## src/rtl/sound_event_arbiter_pkg.sv

```systemverilog
// Shared pong sound definitions: source ids, FSM states, tone table and counter widths.
// Every file of the sound arbiter takes its codes and tone figures from here.
package sound_event_arbiter_pkg;

  // Source ids double as the active_id output encoding.
  typedef enum logic [1:0] {
    SrcNone   = 2'd0,
    SrcWall   = 2'd1,
    SrcPaddle = 2'd2,
    SrcScore  = 2'd3
  } src_e;

  typedef enum logic [1:0] {
    StIdle = 2'd0,
    StPlay = 2'd1,
    StGap  = 2'd2
  } state_e;

  // Tone table.
  localparam int unsigned WallHz   = 220;
  localparam int unsigned PaddleHz = 440;
  localparam int unsigned ScoreHz  = 880;
  localparam int unsigned WallMs   = 50;
  localparam int unsigned PaddleMs = 50;
  localparam int unsigned ScoreMs  = 200;

  // Widths cover clocks up to 100 MHz: 100e6 / (2 * 220) = 227272 half-period cycles,
  // 99999 cycles per ms, and up to 255 ms per phase.
  localparam int unsigned ToneW = 18;
  localparam int unsigned PreW  = 17;
  localparam int unsigned MsW   = 8;

  // Half-period in clock cycles, truncated.
  function automatic int unsigned half_cycles(int unsigned clk_mhz, int unsigned hz);
    return (clk_mhz * 1_000_000) / (2 * hz);
  endfunction

  // Tone length in ms for a source.
  function automatic logic [MsW-1:0] tone_ms(src_e src);
    logic [MsW-1:0] ms;
    case (src)
      SrcWall:   ms = MsW'(WallMs);
      SrcPaddle: ms = MsW'(PaddleMs);
      SrcScore:  ms = MsW'(ScoreMs);
      default:   ms = '0;
    endcase
    return ms;
  endfunction

endpackage

```

## src/rtl/sound_event_arbiter_tone_divider.sv

```systemverilog
// Square-wave tone divider: load restarts at 0 with a new half-period, enable runs it,
// and the output toggles every half-period cycles. Output is held 0 when not enabled.
module sound_event_arbiter_tone_divider
  import sound_event_arbiter_pkg::*;
(
  input  logic             clk,
  input  logic             reset,
  input  logic             load,
  input  logic             enable,
  input  logic [ToneW-1:0] half,
  output logic             square
);

  logic [ToneW-1:0] half_q;
  logic [ToneW-1:0] cnt_q;
  logic             square_q;

  // Half-period counter and output toggle.
  always_ff @(posedge clk) begin
    if (reset) begin
      half_q   <= '0;
      cnt_q    <= '0;
      square_q <= 1'b0;
    end else if (load) begin
      half_q   <= half;
      cnt_q    <= '0;
      square_q <= 1'b0;
    end else if (enable) begin
      if (cnt_q == half_q - 1'b1) begin
        cnt_q    <= '0;
        square_q <= ~square_q;
      end else begin
        cnt_q <= cnt_q + 1'b1;
      end
    end else begin
      cnt_q    <= '0;
      square_q <= 1'b0;
    end
  end

  assign square = square_q;

endmodule

```

## src/rtl/sound_event_arbiter.sv

```systemverilog
// Pong sound event arbiter: latches one-cycle sound requests, plays them one at a time by
// fixed priority (score > paddle > wall) as a square-wave tone, followed by a silent gap.
// Optional feature macro SOUND_PREEMPT_EN: a pending score request aborts a wall or paddle
// tone and starts the score tone on the next cycle without a gap.
module sound_event_arbiter
  import sound_event_arbiter_pkg::*;
#(
  parameter int unsigned CLK_FREQ_MHZ = 100,
  parameter int unsigned GAP_MS       = 10
) (
  input  logic       CLK,
  input  logic       RESET,
  input  logic       req_wall,
  input  logic       req_paddle,
  input  logic       req_score,
  output logic       SpeakerOut,
  output logic       busy,
  output logic [1:0] active_id
);

  localparam logic [PreW-1:0]  PreLast    = PreW'(CLK_FREQ_MHZ * 1000 - 1);
  localparam logic [MsW-1:0]   GapLast    = MsW'(GAP_MS - 1);
  localparam logic [ToneW-1:0] HalfWall   = ToneW'(half_cycles(CLK_FREQ_MHZ, WallHz));
  localparam logic [ToneW-1:0] HalfPaddle = ToneW'(half_cycles(CLK_FREQ_MHZ, PaddleHz));
  localparam logic [ToneW-1:0] HalfScore  = ToneW'(half_cycles(CLK_FREQ_MHZ, ScoreHz));

  state_e           state_q;
  src_e             act_q;
  logic             busy_q;
  logic [2:0]       pend_q;   // {score, paddle, wall}
  logic [PreW-1:0]  pre_q;
  logic [MsW-1:0]   ms_q;

  src_e             grant;
  logic [2:0]       grant_oh;
  logic [2:0]       req_vec;
  logic [2:0]       pend_d;
  logic [MsW-1:0]   ms_last;
  logic [ToneW-1:0] half_sel;
  logic             ms_tick;
  logic             play_done;
  logic             gap_done;
  logic             preempt;
  logic             start_play;
  logic             tone_en;

  assign req_vec = {req_score, req_paddle, req_wall};

  // Grant selection, phase-end detection and pending-flag next state.
  always_comb begin
    grant    = SrcNone;
    grant_oh = 3'b000;
    if (pend_q[2]) begin
      grant    = SrcScore;
      grant_oh = 3'b100;
    end else if (pend_q[1]) begin
      grant    = SrcPaddle;
      grant_oh = 3'b010;
    end else if (pend_q[0]) begin
      grant    = SrcWall;
      grant_oh = 3'b001;
    end

    ms_last   = tone_ms(act_q) - 1'b1;
    ms_tick   = (pre_q == PreLast);
    play_done = (state_q == StPlay) && ms_tick && (ms_q == ms_last);
    gap_done  = (state_q == StGap) && ms_tick && (ms_q == GapLast);

`ifdef SOUND_PREEMPT_EN
    preempt = (state_q == StPlay) && (act_q != SrcScore) && pend_q[2];
`else
    preempt = 1'b0;
`endif

    start_play = ((state_q == StIdle) && (pend_q != 3'b000)) || preempt;
    tone_en    = start_play || ((state_q == StPlay) && !play_done);

    // Set is applied after clear so a request landing on the grant edge is kept.
    pend_d = (pend_q & ~(start_play ? grant_oh : 3'b000)) | req_vec;

    case (grant)
      SrcWall:   half_sel = HalfWall;
      SrcPaddle: half_sel = HalfPaddle;
      SrcScore:  half_sel = HalfScore;
      default:   half_sel = '0;
    endcase
  end

  // Arbiter FSM with pending flags, registered outputs and the ms prescaler.
  always_ff @(posedge CLK) begin
    if (RESET) begin
      state_q <= StIdle;
      act_q   <= SrcNone;
      busy_q  <= 1'b0;
      pend_q  <= '0;
      pre_q   <= '0;
      ms_q    <= '0;
    end else begin
      pend_q <= pend_d;
      if (start_play) begin
        state_q <= StPlay;
        act_q   <= grant;
        busy_q  <= 1'b1;
        pre_q   <= '0;
        ms_q    <= '0;
      end else if (play_done) begin
        state_q <= StGap;
        act_q   <= SrcNone;
        pre_q   <= '0;
        ms_q    <= '0;
      end else if (gap_done) begin
        state_q <= StIdle;
        busy_q  <= 1'b0;
        pre_q   <= '0;
        ms_q    <= '0;
      end else if (state_q != StIdle) begin
        if (ms_tick) begin
          pre_q <= '0;
          ms_q  <= ms_q + 1'b1;
        end else begin
          pre_q <= pre_q + 1'b1;
        end
      end
    end
  end

  sound_event_arbiter_tone_divider tone_divider (
    .clk    (CLK),
    .reset  (RESET),
    .load   (start_play),
    .enable (tone_en),
    .half   (half_sel),
    .square (SpeakerOut)
  );

  assign busy      = busy_q;
  assign active_id = act_q;

endmodule
```

## config.mk

```make
export PLATFORM = ihp-sg13g2
export DESIGN_NAME = sound_event_arbiter
export DESIGN_NICKNAME = d
export VERILOG_FILES = /design/src/rtl/sound_event_arbiter_pkg.sv /design/src/rtl/sound_event_arbiter_tone_divider.sv /design/src/rtl/sound_event_arbiter.sv
export SDC_FILE = /design/constraint.sdc
export NUM_CORES = 1
export LEC_CHECK = 0
export BUFFER_PORTS_ARGS = -buffer_cell sg13g2_buf_2
export CAP_MARGIN = 20
export CORE_MARGIN = 22
export CORE_UTILIZATION = 55
export DETAILED_ROUTE_END_ITERATION = 7
export PLACE_DENSITY = 0.85
export REMOVE_ABC_BUFFERS = 1
export SLEW_MARGIN = 30
export SYNTH_ARGS = -nofsm -noshare
export SYNTH_HDL_FRONTEND = slang
export SYNTH_SLANG_ARGS = --single-unit
```

## constraint.sdc

```tcl
create_clock -name CLK -period 1.85 [get_ports CLK]
set_input_delay 0.185 -clock CLK [delete_from_list [all_inputs] [get_ports CLK]]
set_output_delay 0.185 -clock CLK [all_outputs]
set_load 0.05 [all_outputs]
```

==> results.yml, run 1 <==
cells_and_area:
  nets: 485
  layoutNonFillerInstCount: 483
  utilization_pct: 63.8
  area_delta_synth_final_pct: 13.3
  diodes: 0
  drive_gt1_share_pct: 9.73
  fin_area_um2: 7300
  nFillCells: 582
outcome:
  violations: "max-fanout violations"
  status: "finished, violations left"
sta:
  slew_viol_final: 0
  drv_fanout: 1
  setup_violations: 0
  fin_skew_ns: 0.00367
  fin_crit_ns: 1.61
  worst_hold_slack_ns: 0.0237
  tns_ns: 0
  rsz0062_at_grt: "no"
  relSlewSlack_pct: 86.9
  period_share_pct: 87.1
  fmaxAchievable_mhz: 621
  worst_pin_slew_ns: 0.328
  hold_viol: 0
worst_setup_path:
  r2r-start: "tone_divider.half_q[2]"
  r2r-end: "tone_divider.cnt_q[16]"
  rr_worst_depth: 7
  critPathKind: "flop to flop"
  cp-end-kind: "flop"
  arrival_ns: 1.81
  crit_path_max_fanout: 8
  worstSetupStartpointType: "flop"
  critPathRequiredTime_ns: 2.05
  r2r_slack_ns: 0.24
floorplan:
  core_um2: 11400
  rows: 28
  dieHeight_um: 152
  tapCellCount: 0
  start_util_pct: 56.3
  die-area_um2: 23200
  ios: 9
  die_width_um: 152
cts:
  cts_max_path_buffers: 2
  cts_tree: "built"
  htreeDepth: 4
  cts_setup_buffers: 0
  cts_sinks: 59
  clkLatencyLatePin_ns: 0.33
  cts-root-buf: "buf_4"
  clk_pin_slew_ns: 0.03
  cts-buffers-inserted: 17
routing:
  drt-metal2-wl_um: 5660
  drt-initial-drc-count: 261
  vias_per_cell: 6.05
  wire_per_inst_um: 21.3
  vias: 2920
  ant_nets: 0
  drc: 0
  metal4_length_um: 389
  wl_metal3_um: 4240
  finalWirelength_um: 10300
  dr.pass1.iters: 4
placed_design:
  place_congestion: 0.497
  hpwl_um: 7790
  placed_cell_area_um2: 6840
  portBuffers: 8
  place_inst: 459
logic_synthesis:
  yosys_warnings: 1
  syn_inst: 390
  avgSynthCellArea_um2: 16.5
  synth_ff_type: "dfrbpq_1"
  netlist_area_um2: 6440
  ys_top_cells_by_area: "dfrbpq_1, xor2_1, nor3_1"
  synth_seq_cells: 59
  synth_top_area_share_pct: 44.9
  yosysSeqAreaShare_pct: 44.9
  ys_types: 38
  synth_top_area_cell: "dfrbpq_1"
grt:
  grt_overflow: 0
  antenna_found_initial: 0
  grt_pass1_wl_um: 17000
  track_usage_pct: 6.36
  grt_max_degree: 17
  grt_util_metal2_pct: 17.0
  grt_pass1_vias: 2849
  grtUsagemetal3_pct: 9.44
  use_metal4_pct: 0
  top_usage_layer: "Metal2"
flow_run:
  cap_violations: 0
power:
  switching_share_pct: 17.5
  p_seq_share_pct: 58.8
  power_frac_clock_pct: 33.7
  intPower_w: 0.00251
  p_sw_w: 0.000533
  peakVddDrop_mv: 3.65
  leakage_nw: 291
  pwr-share-comb_pct: 7.5
  power.density_nw_per_um2: 418
hold_path:
  hold_path_end: "pend_q[0]"
  holdPathStages: 3
  min_path_type: "input port to flop"
  hold_path_startpoint: "req_wall"
## Yosys cell counts (5+ instances only)
cell type and n:
a21oi_1 17, o21ai_1 19, buf_1 9, nand4_1 15, nand2_1 31, nor4_1 5
nor2b_1 12, nor2_1 17, dfrbpq_1 59, nand3_1 16, nor3_1 33, and3_1 7
and2_1 10, xor2_1 30, or2_1 8, inv_1 10, nand2b_1 16, xnor2_1 16
nor3_2 11
## registers in the layout, indices dropped and copies added, names as in the netlist
register,flops
active_id,2
busy,1
ms_q,8
pend_q,3
pre_q,17
state_q,2
tone_divider.cnt_q,18
tone_divider.half_q,7
tone_divider.square,1
## metal layers
layer,vias to the layer above,share of wire [%]
Metal1,1532,-
Metal2,1293,55
Metal3,93,41
Metal4,2,3.8
Metal5,-,0.16
## metrics by stage
stage / setup WS [ns] / total power (W)
final: 0.238 / 0.00305
after global routing: 0.119 / 0.00315
after CTS: 0.238 / 0.00307
after detailed placement: 0.252 / 0.00203
after global placement: 0.341 / 0.00202
after floorplan: 0.394 / 0.00197
## cell usage in the layout (no fill, tap or decap), drive strengths merged
cell type / n
a221oi: 4
and2: 10
or3: 6
nor3: 44
a22oi: 4
nand2: 31
nor4: 8
xor2: 30
a21oi: 18
nor2: 18
buf: 47
xnor2: 16
or4: 2
nand3: 16
nand4: 15
and3: 7
and4: 5
mux2: 4
tiehi: 59
dlygate4sd3: 2
o21ai: 19
or2: 10
inv: 15
nand3b: 4
a21o: 2
dfrbpq: 59
nor2b: 12
nand2b: 16
## critical path, cell delays in order, from the launching register on
cell and delay [ns]:
dfrbpq_1 0.24, nor4_2 0.33, nand4_1 0.18, nand3_1 0.08, nor2b_1 0.11, and4_1 0.21
buf_1 0.25, nor3_2 0.09
## kinds of logic (layout without fill, tap and decap cells)
kind of cell	count (synthesis)	in the layout	synth area share (%)
and+or+nand+nor	204	204	31.5
muxes	4	4	1.13
buffers and inverters	29	64	4.68
other	1	59	0.113
xor gates and xnor gates	46	46	10.4
AOI/OAI and AO/OA	47	47	7.27
DFF	59	59	44.9
## worst max-delay path by stage
stage / from / to / slack, ns
after detailed placement: tone_divider.half_q[3] / tone_divider.cnt_q[16] / 0.25
after global placement: tone_divider.half_q[2] / tone_divider.cnt_q[14] / 0.34
after floorplan: tone_divider.half_q[3] / tone_divider.cnt_q[1] / 0.39
after CTS: tone_divider.half_q[3] / tone_divider.cnt_q[16] / 0.24
after global routing: tone_divider.half_q[2] / tone_divider.cnt_q[16] / 0.12
final: tone_divider.half_q[2] / tone_divider.cnt_q[16] / 0.24
## area by class of cell
cell class / count / area, um2 / area share, %
clock inverters: 5 / 27.2 / 0.373
repair buffers: 32 / 265 / 3.63
tie cells: 59 / 428 / 5.87
multi-input cells: 301 / 3240 / 44.4
flip-flops and latches: 59 / 2890 / 39.6
clock buffers: 17 / 392 / 5.37
inverters: 10 / 54.4 / 0.746
## power groups by stage
stage	logic, W	clock network [W]	registers, W
floorplan	0.000152	0	0.00181
global placement	0.000214	0	0.00181
detailed placement	0.000220	0	0.00181
CTS	0.000223	0.00105	0.00179
global route	0.000250	0.00111	0.00179
finish	0.000228	0.00103	0.00179
## what timing repair did
item / in CTS / in global routing
endpoints found under the hold margin: 1 / 1
resized for setup: 0 / 0
hold buffers: 1 / 1
(Power assumes the default switching activity.)
==> inputs of run 2 (changes only) <==
--- a/config.mk
+++ b/config.mk
@@ -5,6 +5,7 @@
 export SDC_FILE = /design/constraint.sdc
 export NUM_CORES = 1
 export LEC_CHECK = 0
+export ABC_AREA = 1
 export BUFFER_PORTS_ARGS = -buffer_cell sg13g2_buf_2
 export CAP_MARGIN = 20
 export CORE_MARGIN = 22
==> results.yml, run 2 <==
floorplan:
  core_um2: 10500
  dieHeight_um: 148
  die_width_um: 148
  tapCellCount: 0
  ios: 9
  die-area_um2: 21800
  start_util_pct: 56.0
  rows: 27
sta:
  setup_violations: 0
  fin_crit_ns: 1.64
  drv_fanout: 1
  finalWorstSetupSlack_ns: 0.214
  worst_pin_slew_ns: 0.262
  rsz0062_at_grt: "no"
  period_share_pct: 88.4
  slew_viol_final: 0
  relSlewSlack_pct: 89.6
  hold_viol: 0
  tns_ns: 0
  fin_skew_ns: 0.00530
  fmaxAchievable_mhz: 611
logic_synthesis:
  yosys_warnings: 1
  synth_common_cells: "nor2_1, dfrbpq_1, inv_1"
  syn_inst: 405
  synth_most_common_cell: "nor2_1"
  yosysSeqAreaShare_pct: 49.0
  synth_ff_type: "dfrbpq_1"
  synth_top_area_cell: "dfrbpq_1"
  avgSynthCellArea_um2: 14.6
  ys_top_cells_by_area: "dfrbpq_1, nor2_1, nand2_1"
  synth_top_area_share_pct: 49.0
  synth_seq_cells: 59
  netlist_area_um2: 5890
  ys_types: 30
placed_design:
  place_congestion: 0.460
  hpwl_um: 6910
  placed_cell_area_um2: 6390
  portBuffers: 8
  post-place-ws_ns: 0.223
outcome:
  violations: "max-fanout violations"
  status: "finished, violations left"
routing:
  dr.pass1.iters: 4
  drt-initial-drc-count: 171
  ant_nets: 0
  vias: 2751
  wire_per_inst_um: 18.1
  vias_per_cell: 5.52
  drc: 0
  finalWirelength_um: 9010
worst_setup_path:
  slowest_stage: "dfrbpq_1"
  cpLargestDelayFamily: "simple AND/OR/NAND/NOR gates"
  crit_path_max_fanout: 8
  critPathMaxStageDelay_ns: 0.22
  crit_top_cell: "nor2_2"
  critPathKind: "flop to flop"
  critPathRequiredTime_ns: 2.06
  crit_buf_inv: 2
  arrival_ns: 1.85
  crit_chain: "nor2_2 -> nand2_2 -> nor2_2 -> nand2_2 -> nor2_2 -> nand2_2 -> nand3_1 -> nand2_1 -> nor2_1 -> nand2_1 -> nor2_2 -> a21oi_2 -> inv_4 -> buf_1 -> nor3_1"
  worstSetupStartpointType: "flop"
  cp-end-kind: "flop"
cells_and_area:
  largest_register_ffs: 18
  top_register: "tone_divider.cnt_q"
  fin_area_um2: 6840
  multi_input_comb_area_um2: 2650
  reg_top3: "tone_divider.cnt_q (18), pre_q (17), ms_q (8)"
  final_common_cell: "nor2_1"
  area_delta_synth_final_pct: 16.1
  utilization_pct: 65.0
  nets: 500
  regArea_um2: 2890
  diodes: 0
  layout_common_cells: "nor2_1, dfrbpq_1, tiehi"
  nFillCells: 540
  drive_gt1_share_pct: 12.0
cts:
  clk_pin_slew_ns: 0.03
  cts-root-buf: "buf_4"
  cts-buffers-inserted: 17
  htreeDepth: 4
  cts_sinks: 59
  cts_setup_buffers: 0
  cts_tree: "built"
  cts_max_path_buffers: 2
  clkLatencyLatePin_ns: 0.33
grt:
  antenna_found_initial: 0
  grt_pass1_vias: 2633
  grt_overflow: 0
  track_usage_pct: 6.11
  grt_max_degree: 17
  grt_pass1_wl_um: 15100
power:
  leakage_nw: 261
  peakVddDrop_mv: 5.00
  power.density_nw_per_um2: 442
hold_path:
  min_path_type: "input port to flop"
flow_run:
  cap_violations: 0
==> run 2: changes by cell type after synthesis, moves of 9 or more <==
cell / change
inv_1: +41
xor2_1: -30
o21ai_1: -9
nand2_1: +16
nand2b_1: -10
nand4_1: -9
nor2_1: +52
==> run 2: through the flow <==
stage | instances | total power (W) | hold slack (ns)
after global routing | 498 | 0.00314 | 0.00345
final | 498 | 0.00302 | 0.0205
after floorplan | 459 | 0.00196 | 0.238
after global placement | 474 | 0.00200 | 0.289
after detailed placement | 474 | 0.00201 | 0.295
after CTS | 498 | 0.00305 | 0.00334
==> run 2: area by class of cell <==
cell class                      instances  share of cell area (%)
Inverter                               53                    4.32
Multi-Input combinational cell        288                    38.8
Tie cell                               59                    6.26
Sequential cell                        59                    42.2
Timing Repair Buffer                   17                    2.31
Clock inverter                          5                   0.398
Clock buffer                           17                    5.73
==> run 2: cell families after synthesis <==
kind of cell | count (synthesis) | synth area share, %
compound gates | 36 | 5.79
xor+xnor | 12 | 2.95
buf+inv | 57 | 5.85
flops | 59 | 49.0
other cells | 1 | 0.123
simple gates | 240 | 36.3
==> run 2: per-layer routing <==
layer   up-vias  wire (um)  global-route usage, %
Metal1     1500          -                      -
Metal2     1169       5180                   16.6
Metal3       79       3370                   8.79
Metal4        3        453                 0.0855
Metal5        -          7                      0
==> run 2: what timing repair did <==
item,in CTS,in global routing
resized for setup,0,0
endpoints found under the hold margin,2,0
hold buffers,2,0
==> run 2: worst reg2reg max path, stage delays in order, from the launching register on <==
cell and delay (ns):
dfrbpq_1 0.22, nor2_2 0.09, nand2_2 0.08, nor2_2 0.09
nand2_2 0.09, nor2_2 0.10, nand2_2 0.12, nand3_1 0.06
nand2_1 0.05, nor2_1 0.07, nand2_1 0.09, nor2_2 0.10
a21oi_2 0.12, inv_4 0.04, buf_1 0.15, nor3_1 0.06
==> run 2: path summary, 6_finish.rpt <==
kind	slack, ns	to	from	depth (start not counted)
min	0.02	pend_q[2]	req_score	3
max	0.21	tone_divider.cnt_q[1]	tone_divider.half_q[4]	15
max reg2reg	0.21	tone_divider.cnt_q[1]	tone_divider.half_q[4]	15
min reg2reg	0.30	tone_divider.cnt_q[0]	tone_divider.cnt_q[0]	1
==> run 2: report_power, final <==
group	switching [W]	total (W)	internal (W)
combinational	0.000143	0.000216	0.0000720
clock	0.000366	0.00102	0.000658
sequential	0.0000195	0.00178	0.00176
==> inputs of run 3 (changes only) <==
--- a/config.mk
+++ b/config.mk
@@ -8,12 +8,13 @@
 export ABC_AREA = 1
 export BUFFER_PORTS_ARGS = -buffer_cell sg13g2_buf_2
 export CAP_MARGIN = 20
-export CORE_MARGIN = 22
+export CORE_MARGIN = 17
 export CORE_UTILIZATION = 55
 export DETAILED_ROUTE_END_ITERATION = 7
-export PLACE_DENSITY = 0.85
+export PLACE_DENSITY = 0.84
 export REMOVE_ABC_BUFFERS = 1
 export SLEW_MARGIN = 30
 export SYNTH_ARGS = -nofsm -noshare
 export SYNTH_HDL_FRONTEND = slang
+export SYNTH_HIERARCHICAL = 1
 export SYNTH_SLANG_ARGS = --single-unit
==> constraint.sdc (replaced) <==
create_clock -name CLK -period 1.85 [get_ports CLK]
set_input_delay 0.0925 -clock CLK [delete_from_list [all_inputs] [get_ports CLK]]
set_output_delay 0.0925 -clock CLK [all_outputs]
set_load 0.05 [all_outputs]
==> results.yml, run 3 <==
cts:
  clkLatencyLatePin_ns: 0.33
  htreeDepth: 4
  cts-buffers-inserted: 17
  clk_pin_slew_ns: 0.03
  cts_max_path_buffers: 2
  cts_tree: "built"
  cts_sinks: 70
  cts-root-buf: "buf_4"
logic_synthesis:
  synth_ff_type: "dfrbpq_1"
  ys_types: 27
  ys_top_cells_by_area: "dfrbpq_1, nand2_1, nor2_1"
  synth_most_common_cell: "nand2_1"
  synth_common_cells: "nand2_1, inv_1, dfrbpq_1"
  synth_seq_cells: 70
  avgSynthCellArea_um2: 14.4
  yosysSeqAreaShare_pct: 48.2
  synth_top_area_cell: "dfrbpq_1"
  synth_top_area_share_pct: 48.2
  netlist_area_um2: 7110
  syn_inst: 494
  yosys_warnings: 4
placed_design:
  place_inst: 590
  hpwl_um: 8620
  portBuffers: 8
  post-place-ws_ns: -0.0991
  place_congestion: 0.465
worst_setup_path:
  r2r-end: "tone_divider/cnt_q[13]"
  arrival_ns: 2.19
  critPathKind: "flop to flop"
  worstSetupStartpointType: "flop"
  rr_worst_depth: 15
  crit_top_cell: "nand3_1"
  critPathMaxStageDelay_ns: 0.19
  r2r-start: "tone_divider/half_q[1]"
  cp-end-kind: "flop"
  critPathRequiredTime_ns: 2.05
  crit_chain: "nor2_2 -> nand4_1 -> nor3_2 -> nand3_1 -> nor3_2 -> nand3_1 -> nor3_2 -> nand3_1 -> a21oi_2 -> nor2_2 -> nand3_1 -> buf_4 -> buf_8 -> nand3_1 -> nor2_1"
  crit_start: "tone_divider/half_q[1]"
  cp-endpoint: "tone_divider/cnt_q[13]"
  slowest_stage: "dfrbpq_2"
  r2r_slack_ns: -0.14
  crit_path_max_fanout: 5
routing:
  drt-initial-drc-count: 265
  ant_nets: 0
  wire_per_inst_um: 18.5
  dr.pass1.iters: 5
  vias_per_cell: 5.49
  drc: 0
  vias: 3510
  finalWirelength_um: 11800
floorplan:
  rows: 29
  die_width_um: 148
  tapCellCount: 0
  start_util_pct: 57.3
  dieHeight_um: 148
  core_um2: 12400
  die-area_um2: 21800
  ios: 9
cells_and_area:
  reg_top3: "tone_divider/cnt_q (18), tone_divider/half_q (18), pre_q (17)"
  diodes: 0
  area_delta_synth_final_pct: 21.4
  nFillCells: 594
  regArea_um2: 3430
  utilization_pct: 69.6
  final_common_cell: "inv_1"
  nets: 636
  multi_input_comb_area_um2: 3220
  layout_common_cells: "inv_1, nand2_1, tiehi"
  layoutNonFillerInstCount: 639
  drive_gt1_share_pct: 13.1
flow_run:
  cap_violations: 0
power:
  power.density_nw_per_um2: 431
  peakVddDrop_mv: 6.83
  leakage_nw: 282
grt:
  grt_max_degree: 17
  grt_pass1_vias: 3286
  track_usage_pct: 7.63
  antenna_found_initial: 0
  grt_overflow: 0
  grt_pass1_wl_um: 19300
sta:
  rsz0062_at_grt: "yes"
  fin_skew_ns: 0.00340
  fmaxAchievable_mhz: 503
  worst_pin_slew_ns: 0.283
  hold_viol: 0
  relSlewSlack_pct: 88.7
  drv_fanout: 1
  finalWorstSetupSlack_ns: -0.137
  fin_crit_ns: 1.99
  period_share_pct: 107
  slew_viol_final: 0
  setup_violations: 19
hold_path:
  min_path_type: "input port to flop"
outcome:
  violations: "max-fanout violations, negative setup slack"
  status: "finished, violations left"
==> run 3: routing by layer <==
layer | GRT usage, % | wire [um] | share of wire (%) | vias up
Metal1 | - | - | - | 1855
Metal2 | 21.5 | 7080 | 60 | 1533
Metal3 | 10.2 | 4180 | 35 | 120
Metal4 | 0.169 | 567 | 4.8 | 2
Metal5 | 0 | 8 | 0.068 | -
==> run 3: power breakdown <==
| group | internal (W) | switching, W | total (W) |
|---|---|---|---|
| Combinational | 0.000165 | 0.000276 | 0.000441 |
| Sequential | 0.00215 | 0.0000418 | 0.00219 |
| Clock | 0.000667 | 0.000424 | 0.00109 |
| Total | 0.00298 | 0.000742 | 0.00372 |
==> run 3: how the worst min path moves through the flow <==
stage	startpoint	endpoint	slack (ns)	cells past startpoint
3_3_place_gp	req_score	pend_q[2]	0.25	3
2_1_floorplan	RESET	active_id[0]	0.15	1
5_1_grt	RESET	state_q[0]	0.05	4
6_report	RESET	busy	0.05	4
3_5_place_dp	req_score	pend_q[2]	0.26	3
4_1_cts	RESET	state_q[0]	0.03	4
==> run 3: cell families after synthesis <==
| group | count (synthesis) | share of synthesized area (%) |
|---|---|---|
| xor gates and xnor gates | 29 | 5.92 |
| AOI/OAI and AO/OA | 62 | 7.91 |
| other | 3 | 0.306 |
| and+or+nand+nor | 249 | 30.8 |
| DFF | 70 | 48.2 |
| buffers and inverters | 81 | 6.86 |
==> run 3: metrics by stage <==
stage	TNS [ns]	hold slack, ns	total power, W	cell area [um2]
finish	-1.65	0.0502	0.00372	8640
global route	-4.26	0.0455	0.00388	8640
CTS	-1.36	0.0347	0.00371	8510
detailed placement	-0.742	0.262	0.00259	7840
global placement	0	0.253	0.00258	7840
floorplan	-2.59	0.145	0.00249	7520
==> run 3: worst max-delay path, delay by kind of cell, from the launching register on <==
kind | cells | cell delay [ns]
AOI/OAI and AO/OA | 1 | 0.08
DFF | 1 | 0.19
and+or+nand+nor | 12 | 1.39
buffers and inverters | 2 | 0.20
==> run 3: area by class of cell <==
cell class,instances,area share (%)
repair buffers,58,7.18
clock inverters,10,0.630
multi-input cells,340,37.2
flip-flops and latches,70,39.7
inverters,73,4.71
clock buffers,17,4.54
tie cells,71,5.97
==> run 3: what timing repair did <==
item                                    CTS  global route
setup buffers                            10             7
pin swaps                                10            13
endpoints found under the setup margin   17            19
resized for setup                         6            19
hold buffers                              7             0
hold endpoints to repair                  6             0
